<file path="src/rtl/fp_add_sub_arbiter.sv">
// Round-robin front end that shares one pipelined fp_add_sub between N requesters.
// Each issued op carries its requester ID down a tag pipeline aligned with the adder latency.
module fp_add_sub_arbiter #(
    parameter int N       = 4,
    parameter int LATENCY = 3,
    parameter int IDW     = 2
) (
    input  logic              clk,
    input  logic              areset,
    input  logic [N-1:0]      req_valid,
    output logic [N-1:0]      req_ready,
    input  logic [32*N-1:0]   req_a,
    input  logic [32*N-1:0]   req_b,
    input  logic [N-1:0]      req_sub,
    output logic              fp_en,
    output logic [31:0]       fp_a,
    output logic [31:0]       fp_b,
    output logic              fp_opSel,
    input  logic [31:0]       fp_q,
    output logic              rsp_valid,
    input  logic              rsp_ready,
    output logic [IDW-1:0]    rsp_id,
    output logic [31:0]       rsp_q,
    output logic              idle
);

    logic [31:0]        a_arr [N];
    logic [31:0]        b_arr [N];
    logic [IDW-1:0]     ptr;
    logic [IDW-1:0]     gnt_id;
    logic [IDW-1:0]     scan;
    logic               found;
    logic               issue;
    logic               stall;
    logic [LATENCY-1:0] tag_v;
    logic [IDW-1:0]     tag_id [LATENCY];
    logic [31:0]        hold_a;
    logic [31:0]        hold_b;
    logic               hold_op;

    for (genvar gi = 0; gi < N; gi++) begin : g_unpack
        assign a_arr[gi] = req_a[32*gi +: 32];
        assign b_arr[gi] = req_b[32*gi +: 32];
    end

    // Scan starts just after the last grant so every requester gets a turn.
    always_comb begin
        gnt_id = '0;
        found  = 1'b0;
        scan   = ptr;
        for (int i = 0; i < N; i++) begin
            scan = (scan == IDW'(N-1)) ? '0 : scan + 1'b1;
            if (!found && req_valid[scan]) begin
                found  = 1'b1;
                gnt_id = scan;
            end
        end
    end

    assign rsp_valid = tag_v[LATENCY-1];
    assign rsp_id    = tag_id[LATENCY-1];
    assign rsp_q     = fp_q;
    assign stall     = rsp_valid & ~rsp_ready;
    assign fp_en     = ~stall;
    assign issue     = found & ~stall;
    assign req_ready = issue ? (N'(1) << gnt_id) : '0;
    assign idle      = ~|req_valid & ~|tag_v;

    // Operand lines fall back to the last issued op so they stay put across stalls.
    assign fp_a     = issue ? a_arr[gnt_id]     : hold_a;
    assign fp_b     = issue ? b_arr[gnt_id]     : hold_b;
    assign fp_opSel = issue ? ~req_sub[gnt_id]  : hold_op;

    always_ff @(posedge clk or posedge areset) begin
        if (areset) begin
            ptr     <= IDW'(N-1);
            tag_v   <= '0;
            hold_a  <= '0;
            hold_b  <= '0;
            hold_op <= 1'b1;
            for (int i = 0; i < LATENCY; i++) begin
                tag_id[i] <= '0;
            end
        end else begin
            if (issue) begin
                ptr     <= gnt_id;
                hold_a  <= a_arr[gnt_id];
                hold_b  <= b_arr[gnt_id];
                hold_op <= ~req_sub[gnt_id];
            end
            if (fp_en) begin
                tag_v[0]  <= issue;
                tag_id[0] <= issue ? gnt_id : '0;
                for (int i = 1; i < LATENCY; i++) begin
                    tag_v[i]  <= tag_v[i-1];
                    tag_id[i] <= tag_id[i-1];
                end
            end
        end
    end

endmodule

</file>
<file path="config.mk">
export PLATFORM = ihp-sg13g2
export DESIGN_NAME = fp_add_sub_arbiter
export DESIGN_NICKNAME = d
export VERILOG_FILES = /design/src/rtl/fp_add_sub_arbiter.sv
export SDC_FILE = /design/constraint.sdc
export NUM_CORES = 1
export LEC_CHECK = 0
export BUFFER_PORTS_ARGS = -buffer_cell sg13g2_buf_2
export CAP_MARGIN = 20
export CORE_ASPECT_RATIO = 1.5
export CORE_MARGIN = 24
export CORE_UTILIZATION = 35
export DETAILED_ROUTE_END_ITERATION = 16
export PLACE_DENSITY = 0.64
export SLEW_MARGIN = 20
export SYNTH_ARGS = -nofsm -noshare
export SYNTH_HDL_FRONTEND = slang
export SYNTH_SLANG_ARGS = --single-unit
export TNS_END_PERCENT = 100
</file>
<file path="constraint.sdc">
create_clock -name clk -period 1.8 [get_ports clk]
set_input_delay 0.09 -clock clk [delete_from_list [all_inputs] [get_ports clk]]
set_output_delay 0.09 -clock clk [all_outputs]
set_load 0.005 [all_outputs]
</file>
# Word-level counts from Yosys, hierarchy flattened
# Cells that the tools add are included.
# Widths: inputs -> output; s select.
[totals]
word_cells = 73
output_inout_bits = 106
ff_bits = 76
[classes]
n_mux = 33
eq_ne = 4
order_cmp = 6
shifts = 1
n_addsub = 4
bitwise = 7
n_reduce_logical = 10
[ops]
columns = ["cell", "n"]
rows = [
  ["$mux 32", 6],
  ["$bmux 32 s2", 2],
  ["$mux 2", 9],
  ["$lt 2x3->1 const B", 5],
  ["$bmux 1 s2", 5],
  ["$mux 1", 10],
  ["$add 2x1->2 const B", 4],
  ["$eq 2x2->1 const B", 4],
  ["$logic_not 1->1", 5],
  ["$mux 4", 1],
  ["$reduce_or 4->1", 1],
  ["$shl 1x2->4 const A", 1],
  ["$and 1x1->1", 3],
  ["$ge 3x3->1 const B", 1],
  ["$logic_and 1x1->1", 3],
  ["$not 1->1", 3],
  ["$not 2->3", 1],
  ["$reduce_or 3->1", 1],
]

# Longest topological paths before layout
# Gate-level depths: netlist of the first run.
[logic_depth]
word_depth = 19
ltp_mapped = 9

# Worst setup path before layout of the first run
# Ideal clock, no wire load.
[synth_path]
path_kind = "register to register"
startpoint = "register ptr[1]"
endpoint = "register hold_a[3]"
n_path_buf = 3
path_stages_with_launch = 10
required_time_ps = 1659
slack_ps = 584
period_less_slack_ps = 1216
arrival_time_ps = 1074
setup_time_ps = 141
path_cell_list = "dfrbpq_1 buf_16 mux2_1 a22oi_1 o21ai_1 buf_8 buf_16 mux2_1 nand2_2 a22oi_1"
[synth_between]
elab_chain_cells = 19
[synth_lines]
columns = ["item", "line_no", "text"]
rows = [
  ["from (decl)", "29", "logic [IDW-1:0] ptr;"],
  ["from (signal assigned)", "76", "ptr <= IDW'(N-1);"],
  ["from (signal assigned)", "86", "ptr <= gnt_id;"],
  ["$add 2x1->2 / $eq 2x2->1 (equally long branches)", "52", "scan = (scan == IDW'(N-1)) ? '0 : scan + 1'b1;"],
  ["$mux 2 (*)", "52", ""],
  ["branches (longest 16 deep; another with $add 2x1->2)", "--", ""],
  ["$mux 32 (*)", "--", ""],
  ["net fp_a[3]", "16", "output logic [31:0] fp_a,"],
  ["to (signal assigned)", "87", "hold_a <= a_arr[gnt_id];"],
  ["to (decl)", "37", "logic [31:0] hold_a;"],
]
# Mark *: on every way through the listed nets, which the timed path passes. The select of a mux whose other input is x is not followed.
# A chain may end at the register's enable or synchronous reset.

# Final worst setup path of the first run
[layout_path]
startpoint = "register ptr[1]"
endpoint = "output fp_b[24]"
[layout_between]
elab_chain_cells = 19
[layout_lines]
columns = ["item", "line_no", "text"]
rows = [
  ["$add 2x1->2 / $eq 2x2->1 (equally long branches)", "52", ""],
  ["$mux 2 (*)", "52", ""],
  ["branches (longest 16 deep; another with $add 2x1->2)", "--", ""],
  ["$mux 32 (*)", "71", "assign fp_b = issue ? b_arr[gnt_id] : hold_b;"],
  ["to (decl)", "17", "output logic [31:0] fp_b,"],
]
# Every way passes the cells marked *. The select of a mux whose other input is x is not followed.

==> results of run 1 <==
kinds of logic after synthesis:
kind of cell | count (synthesis) | synth area share, %
muxes | 71 | 13.5
AOI/OAI and AO/OA | 147 | 19.1
buffers and inverters | 158 | 17.1
and+or+nand+nor | 102 | 11.2
DFF | 76 | 39.1
repair_timing:
item | CTS | global route
gates cloned | 0 | 0
gates resized for setup | 8 | 22
hold buffers | 0 | 0
setup buffers | 0 | 10
endpoints found under the setup margin | 34 | 64
pin swaps | 0 | 2
metal layers:
metal | vias to the layer above | global-route usage, %
Metal5 | - | 0
Metal4 | 2 | 0.493
Metal3 | 164 | 15.6
Metal2 | 2570 | 21.3
Metal1 | 2776 | -
stage by stage:
stage | utilization [%] | hold slack, ns
floorplan | - | 0.233
global placement | 46.2 | 0.180
detailed placement | 46.2 | 0.180
CTS | 49.2 | 0.0394
global route | 49.9 | 0.0410
finish | 49.9 | 0.0602
cells in the mapped netlist (all sizes together):
cell type,instances
o21ai,6
dfrbpq,76
nand3,1
nor2,7
and2,4
nor2b,3
a22oi,68
nand3b,1
inv,72
nand2b,4
and3,3
nor3,4
or3,2
nand2,71
nor4,2
a21o,1
a221oi,64
mux2,71
buf,86
a21oi,8
final cells by class:
| cell class | count | area (sq um) | share of cell area [%] |
|---|---|---|---|
| multi-input combinational | 320 | 4190 | 31.8 |
| timing repair buffer | 443 | 4090 | 31.1 |
| clock inverter | 4 | 21.8 | 0.165 |
| inverter | 72 | 397 | 3.02 |
| sequential | 76 | 3720 | 28.3 |
| clock buffer | 17 | 749 | 5.69 |
final timing paths:
| path | start | end | slack, ns |
|---|---|---|---|
| setup / recovery | ptr[1] | fp_b[24] | 0.09 |
| hold / removal | req_valid[1] | tag_v[0] | 0.06 |
| setup reg to reg | ptr[0] | hold_a[8] | 0.42 |
| hold reg to reg | tag_v[1] | tag_v[2] | 0.29 |
| max in group asynchronous | areset | rsp_id[0] | 1.12 |
| min in group asynchronous | areset | hold_b[10] | 0.19 |
worst max-delay path, stage by stage (launching register included):
cell      delay (ns)
dfrbpq_1        0.20
buf_4           0.12
inv_1           0.06
a22oi_1         0.11
o21ai_1         0.08
and2_2          0.13
buf_8           0.11
buf_2           0.10
a221oi_1        0.18
a22oi_1         0.12
buf_2           0.11
power groups by stage:
stage	sequential [uW]	combinational, uW	clock, uW
3_5_place_dp	2820	1850	0
2_1_floorplan	2810	1280	0
5_1_grt	2830	2090	2030
3_3_place_gp	2820	1840	0
4_1_cts	2810	1860	1950
6_report	2810	1910	1920
flip-flops by register name (all words and copies together), names as in the netlist:
register,cells
hold_a,32
hold_b,32
hold_op,1
ptr,2
rsp_id,2
tag_id,4
tag_v,3
==> results_dict.tcl, run 1 <==
set metrics [dict create \
    status "finished with violations" \
    violations "fanout limit" \
    dieArea_sq_um 45700 \
    viasPerCell 5.91 \
    power_density_nw_per_um2 504 \
    die_h_um 250 \
    grt_max_degree 17 \
    place_congestion 0.627 \
    vias 5512 \
    vdd_ir_drop_max_v 0.0189 \
    insertion_delay_ns 0.29 \
    antenna_left 0 \
    port_buffers 340 \
    track_usage_pct 9.21 \
    drv_fanout 1 \
    arrival_ns 1.62 \
    slew_viol_final 0 \
    firstDrtPassIters 4 \
    clk_pin_slew_ns 0.03 \
    end_kind "output port" \
    pwr-share-clk_pct 28.9 \
    wire_per_inst_um 34.9 \
    fp.dieW_um 183 \
    metal4_length_mm 1.14 \
    finalCriticalPeriod_ns 1.71 \
    initial_core_util_pct 36.1 \
    antenna_found_initial 0 \
    cts_tree "done" \
    place_hpwl_mm 27.3 \
    timing.final.crit_share_pct 94.8 \
    slew_headroom_pct 87.0 \
    p_leak_uw 0.924 \
    setup_viol 0 \
    skew_ns 0.00351 \
    finalNonFillerCells 932 \
    h-tree-depth 4 \
    dpl_cell_area_sq_um 12200 \
    hold_viol 0 \
    synth_top_area_share_pct 39.1 \
    layout_common_cells "360 x buf_2, 76 x dfrbpq_1, 75 x inv_1, 71 x mux2_1, 68 x a22oi_1" \
    layout_commonest_cell "buf_2" \
    required_ns 1.71 \
    coreArea_sq_um 26400 \
    combPwrFrac_pct 28.8 \
    synth_area_leaders "dfrbpq_1 39%, mux2_1 14%, a221oi_1 9.7%" \
    seqPwrFrac_pct 42.3 \
    switchingPower_uw 1600 \
    clockRootBuffer "buf_8" \
    crit_fanout 8 \
    internal-power_uw 5040 \
    grt_pass1_vias 5719 \
    hold_path_class "input port to register" \
    wl_mm 32.5 \
    syn_avg_cell_area_sq_um 17.2 \
    dp_slack_ns 0.261 \
    hold_path_depth 3 \
    ys_ff_latch 76 \
    drc_errors 0 \
    setup-tns-final_ns 0 \
    drive_gt1_share_pct 51.0 \
    drt-metal2-wl_mm 15.7 \
    wl_metal3_mm 15.6 \
    tap_cells 0 \
    cts_buffer_depth 2 \
    critPathKind "register to output port" \
    place_inst 901 \
    cp-start-kind "register" \
    drv_cap 0 \
    max_freq_mhz 586 \
    layout.nets 1229 \
    synthDistinctLibCells 31 \
    top_layer "Metal5" \
    r2r_cells 10 \
    cts_buffers 17 \
    grt_overflow 0 \
    rsz0062_at_grt "true" \
    rows 52 \
    finalPower_uw 6640 \
    synthCells 554 \
    cts_sinks 76 \
    ys_warn_count 1 \
    syn_area_sq_um 9530 \
    ioPinCount 405 \
    drtIter0Drc 372 \
    fin_ws_ns 0.0944 \
    diodes 0 \
    swShare_pct 24.1 \
    yosysTopAreaCell "dfrbpq_1" \
    synth-seq-area-share_pct 39.1 \
    postLayoutCellArea_sq_um 13200 \
    grt_pass1_wl_mm 45.0 \
    worstMarginPinSlew_ns 0.327 \
    syn_nets 853 \
    num-fill-cells 1584 \
    area_delta_synth_final_pct 38.2 \
]
Power figures use the tool's default switching activity.
==> inputs of run 2 (changes only) <==
ABC_AREA = 1   (was default)
PLACE_DENSITY = 0.62   (was 0.64)
TNS_END_PERCENT = 1   (was 100)
==> run 2 against run 1 <==
The flow finishes with violations (fanout limit, setup timing). Final cell count up 31%. Count of clock-buffer cells in the layout is the same. Setup slack got worse by 0.21 ns. Core utilization increased by 2.3 points. First-iteration DRC count fell by 15%. Flip-flop and latch count stayed put. Area after synthesis up 10%. Sequential share of layout area down 3.9 points. Wire length rose by 10%. Non-clock buffer count increased by 41.
==> results_dict.tcl, run 2 <==
set metrics [dict create \
    synthDistinctLibCells 24 \
    yosysTopAreaCell "dfrbpq_1" \
    dp_slack_ns -0.0466 \
    syn_avg_cell_area_sq_um 12.9 \
    finalCriticalPeriod_ns 1.91 \
    layout.nets 1515 \
    synth-main-ff-cell "dfrbpq_1" \
    critPathKind "register to output port" \
    hold_viol 0 \
    yosysMostFrequentCell "nand3_1" \
    setup-tns-final_ns -2.83 \
    synthCells 810 \
    wire_per_inst_um 29.4 \
    ioPinCount 405 \
    num-fill-cells 1795 \
    grt_pass1_vias 6750 \
    skew_ns 0.00533 \
    arrival_ns 1.82 \
    cts_sinks 76 \
    insertion_delay_ns 0.29 \
    fin_ws_ns -0.111 \
    whs_endpoint "hold_b[10]" \
    rsz0062_at_grt "true" \
    coreArea_sq_um 29300 \
    violations "fanout limit, setup timing" \
    hold_path_depth 3 \
    place_hpwl_mm 30.3 \
    rows 55 \
    worstHoldStart "req_b[42]" \
    ys_ff_latch 76 \
    cts_buffers 17 \
    port_buffers 340 \
    timing.hold.ws_ns 0.0306 \
    max_freq_mhz 523 \
    timing.final.crit_share_pct 106 \
    syn_nets 1109 \
    track_usage_pct 9.40 \
    timing.rr.start "ptr[0]" \
    place_inst 1177 \
    syn_area_sq_um 10500 \
    die_h_um 260 \
    hold_path_class "input port to register" \
    synth_commonest_cells "175 x nand3_1, 130 x nand2_1, 87 x nor2_1" \
    firstDrtPassIters 4 \
    slew_viol_final 0 \
    drv_cap 0 \
    grt_overflow 0 \
    fp.dieW_um 189 \
    clockRootBuffer "buf_8" \
    vias 6717 \
    worstMarginPinSlew_ns 0.253 \
    synth.area.mux_share_pct 0 \
    setup_viol 64 \
    viasPerCell 5.51 \
    h-tree-depth 4 \
    antenna_found_initial 0 \
    crit_fanout 6 \
    end_kind "output port" \
    drtIter0Drc 316 \
    layout_common_cells "369 x buf_2, 175 x nand3_1, 111 x nand2_1, 79 x nor2_1" \
    slew_headroom_pct 89.9 \
    cp-start-kind "register" \
    synth-compound-area-share_pct 10.0 \
    initial_core_util_pct 35.7 \
    drc_errors 0 \
    r2r_setup_slack_ns 0.18 \
    synth-seq-area-share_pct 35.5 \
    area_delta_synth_final_pct 45.9 \
    place_congestion 0.603 \
    drive_gt1_share_pct 46.0 \
    synth_comb_area_leader "simple AND/OR/NAND/NOR gates" \
    ys_warn_count 1 \
    synthSimpleGateAreaFrac_pct 42.2 \
    layout_commonest_cell "buf_2" \
    r2r_cells 16 \
    grt_max_degree 17 \
    cts_buffer_depth 2 \
    yosys.area_share.xor_xnor_pct 0.277 \
    clk_pin_slew_ns 0.03 \
    reg_top3 "hold_a (32), hold_b (32), tag_id (4)" \
    synth_area_leaders "dfrbpq_1 36%, nand3_1 15%, nand2_1 9.0%" \
    finalNonFillerCells 1218 \
    grt_pass1_wl_mm 50.8 \
    reg2reg_to "hold_a[6]" \
    required_ns 1.71 \
    diodes 0 \
    status "finished with violations" \
    tap_cells 0 \
    holdBufCountCts 0 \
    synth_top_area_share_pct 35.5 \
    antenna_left 0 \
    dieArea_sq_um 49200 \
    wl_mm 35.8 \
    cts_tree "done" \
    drv_fanout 1 \
]
[run 2: cell families (layout without fill, tap and decap cells)]
| logic type | after synthesis | after routing |
|---|---|---|
| xor gates and xnor gates | 2 | 2 |
| buffers and inverters | 114 | 522 |
| and+or+nand+nor | 522 | 522 |
| AOI/OAI and AO/OA | 96 | 96 |
| DFF | 76 | 76 |
[run 2: worst max-delay path by stage]
stage                      start   endpoint  depth (start not counted)
after floorplan           areset  hold_a[0]                          1
after global placement    ptr[0]   fp_b[21]                         15
after detailed placement  ptr[0]    fp_a[6]                         13
after CTS                 ptr[0]   fp_a[12]                         15
after global routing      ptr[0]   fp_a[25]                         17
final                     ptr[0]    fp_a[6]                         16
[run 2: worst max-delay path, cell delays in order (launching register included)]
cell      delay, ns
dfrbpq_2       0.21
buf_1          0.08
nand2_1        0.04
nand2_2        0.08
nor2_2         0.10
nand2_1        0.08
nand2_2        0.04
nand3_1        0.10
nand2_2        0.10
buf_1          0.10
nand2_2        0.12
buf_2          0.13
nor2b_1        0.07
nor2_1         0.04
nor2b_1        0.07
nor2b_1        0.07
buf_2          0.10
[run 2: stage by stage]
step	cell area, sq um	utilization (%)
after global placement	13500	46.2
after detailed placement	13600	46.2
after CTS	14900	50.8
after global routing	15300	52.1
final	15300	52.1
after floorplan	10500	-
[run 2: cell type report]
class	instances	area, sq um	area share, %
multi-input cells	620	5650	36.9
repair buffers	484	5040	33.0
flip-flops and latches	76	3730	24.4
clock buffers	17	749	4.90
inverters	17	107	0.700
clock inverters	4	21.8	0.142
[run 2: routing by layer]
layer   wire (um)  global-route usage, %
Metal3      16200                   15.0
Metal5          0                      0
Metal2      18500                   23.3
Metal4       1130                  0.143
[run 2: what timing repair did]
item	in CTS	in global routing
setup endpoints to repair	75	69
cloned	0	0
resized for setup	87	61
pin swaps	26	22
setup buffers	15	5
Power of run 2 is left out: the tool's default activity adds up to more than one toggle a clock period on the data nets, which glitch-free logic cannot reach.
==> inputs of run 3 (changes only) <==
CORE_UTILIZATION = 29   (was 35)
PLACE_DENSITY = 0.53   (was 0.62)
==> run 3 against run 2 <==
The flow still finishes with violations (fanout limit, setup timing). Non-clock buffer count increased by 2. Global-route usage decreased by 0.72 points. Flip-flop and latch count unchanged. Setup slack got worse by 0.054 ns. Maximum frequency decreased by 2.7%. Register-to-register slack got worse by 0.34 ns. Core utilization decreased by 8.7 points. Count of clock-buffer cells in the layout unchanged. Critical path type unchanged. Highest routed layer unchanged.
==> results_dict.tcl, run 3 (synthesis results as in run 2) <==
set metrics [dict create \
    required_ns 1.71 \
    metal4_length_um 622 \
    wl_mm 37.9 \
    crit_slowest_cell "dfrbpq_2" \
    cts_sinks 76 \
    vias 6599 \
    firstDrtPassIters 4 \
    wire_per_inst_um 31.0 \
    drtIter0Drc 312 \
    coreArea_sq_um 35200 \
    critPathKind "register to output port" \
    place_hpwl_mm 32.1 \
    max_stage_delay_ns 0.23 \
    arrival_ns 1.87 \
    h-tree-depth 4 \
    clk_pin_slew_ns 0.03 \
    grt_pass1_vias 6970 \
    layout_commonest_cell "buf_2" \
    grt_overflow 0 \
    viasPerCell 5.41 \
    fp.dieW_um 203 \
    slew_headroom_pct 90.3 \
    end_kind "output port" \
    worstHoldStart "req_a[127]" \
    hold_path_depth 3 \
    wl_metal3_mm 17.6 \
    grt_pass1_wl_mm 54.1 \
    hold_path_class "input port to register" \
    initial_core_util_pct 29.8 \
    die_h_um 281 \
    finalCriticalPeriod_ns 1.96 \
    multi_input_area_sq_um 5690 \
    tap_cells 0 \
    whs_endpoint "hold_a[31]" \
    place_congestion 0.600 \
    drv_fanout 1 \
    num-fill-cells 2323 \
    insertion_delay_ns 0.30 \
    ioPinCount 405 \
    grt_max_degree 17 \
    setup_viol 67 \
    area_delta_synth_final_pct 45.6 \
    clockRootBuffer "buf_8" \
    skew_ns 0.00444 \
    drive_gt1_share_pct 45.7 \
    track_usage_pct 8.68 \
    rsz0062_at_grt "true" \
    holdBufCountCts 0 \
    crit_fanout 7 \
    max_freq_mhz 509 \
    rows 60 \
    slew_viol_final 0 \
    cp_common_cell "nand3_1" \
    r2r_setup_slack_ns -0.16 \
    layout.nets 1517 \
    diodes 0 \
    drv_cap 0 \
    worstMarginPinSlew_ns 0.243 \
    cts_buffers 17 \
    antenna_left 0 \
    layout_common_cells "372 x buf_2, 175 x nand3_1, 115 x nand2_1, 79 x nor2_1, 75 x dfrbpq_1" \
    status "finished with violations" \
    reg2reg_to "hold_b[16]" \
    reg_top3 "hold_a (32), hold_b (32), tag_id (4)" \
    port_buffers 340 \
    cp-start-kind "register" \
    cts_tree "done" \
    antenna_found_initial 0 \
    cts_buffer_depth 2 \
    ff_latch_area_sq_um 3720 \
    r2r_cells 20 \
    drt-metal2-wl_mm 19.7 \
    crit_chain "inv_4 -> buf_1 -> nor2_1 -> nor3_2 -> nor2_2 -> nand2_2 -> nand3_1 -> nand2_2 -> buf_8 -> buf_2 -> buf_8 -> nand3_1 -> nand3_1 -> nor2b_1 -> nor2_2 -> buf_2" \
    hold_viol 0 \
    drc_errors 0 \
    dp_slack_ns 0.00534 \
    timing.hold.ws_ns 0.0428 \
    dieArea_sq_um 57100 \
    timing.rr.start "ptr[0]" \
    fin_ws_ns -0.165 \
    violations "fanout limit, setup timing" \
    timing.final.crit_share_pct 109 \
]
[run 3: what timing repair did]
| item | in CTS | in global routing |
|---|---|---|
| gates resized for setup | 77 | 57 |
| pin swaps | 16 | 13 |
| setup buffers | 16 | 9 |
| endpoints found under the setup margin | 67 | 70 |
[run 3: worst max path at each step]
stage / start / endpoint / slack, ns / cells past startpoint
floorplan: areset / hold_a[0] / 0.18 / 1
global placement: ptr[0] / fp_a[18] / 0.03 / 16
detailed placement: ptr[0] / fp_a[27] / 0.005 / 16
CTS: ptr[0] / fp_b[16] / -0.18 / 18
global route: ptr[0] / fp_a[21] / -0.35 / 15
finish: ptr[0] / fp_b[0] / -0.16 / 16
[run 3: through the flow]
stage / setup TNS [ns] / instances / util, % / instance area (sq um)
final: -7.46 / 1220 / 43.4 / 15300
after global routing: -20.12 / 1220 / 43.4 / 15300
after CTS: -9.73 / 1211 / 42.3 / 14900
after detailed placement: 0 / 1176 / 38.5 / 13500
after global placement: 0 / 1176 / 38.5 / 13500
after floorplan: 0 / 810 / - / 10500
[run 3: per-layer routing]
layer	up-vias	share of wire [%]	global-route usage, %
Metal1	3514	-	-
Metal5	-	0	0
Metal3	81	46	14.2
Metal4	0	1.6	0.129
Metal2	3004	52	21.1
[run 3: worst max-delay path, delay by kind of cell, from the launching register on]
kind | cells | cell delay [ns]
buffers and inverters | 6 | 0.55
AND/OR/NAND/NOR | 10 | 0.79
flip-flops | 1 | 0.23
[run 3: area by class of cell]
cell class                      count  share of cell area, %
Sequential cell                    76                   24.4
Inverter                           17                  0.713
Timing Repair Buffer              486                   32.5
Clock buffer                       17                   4.91
Multi-Input combinational cell    620                   37.3
Clock inverter                      4                  0.143
Power of run 3 is left out for the same reason.
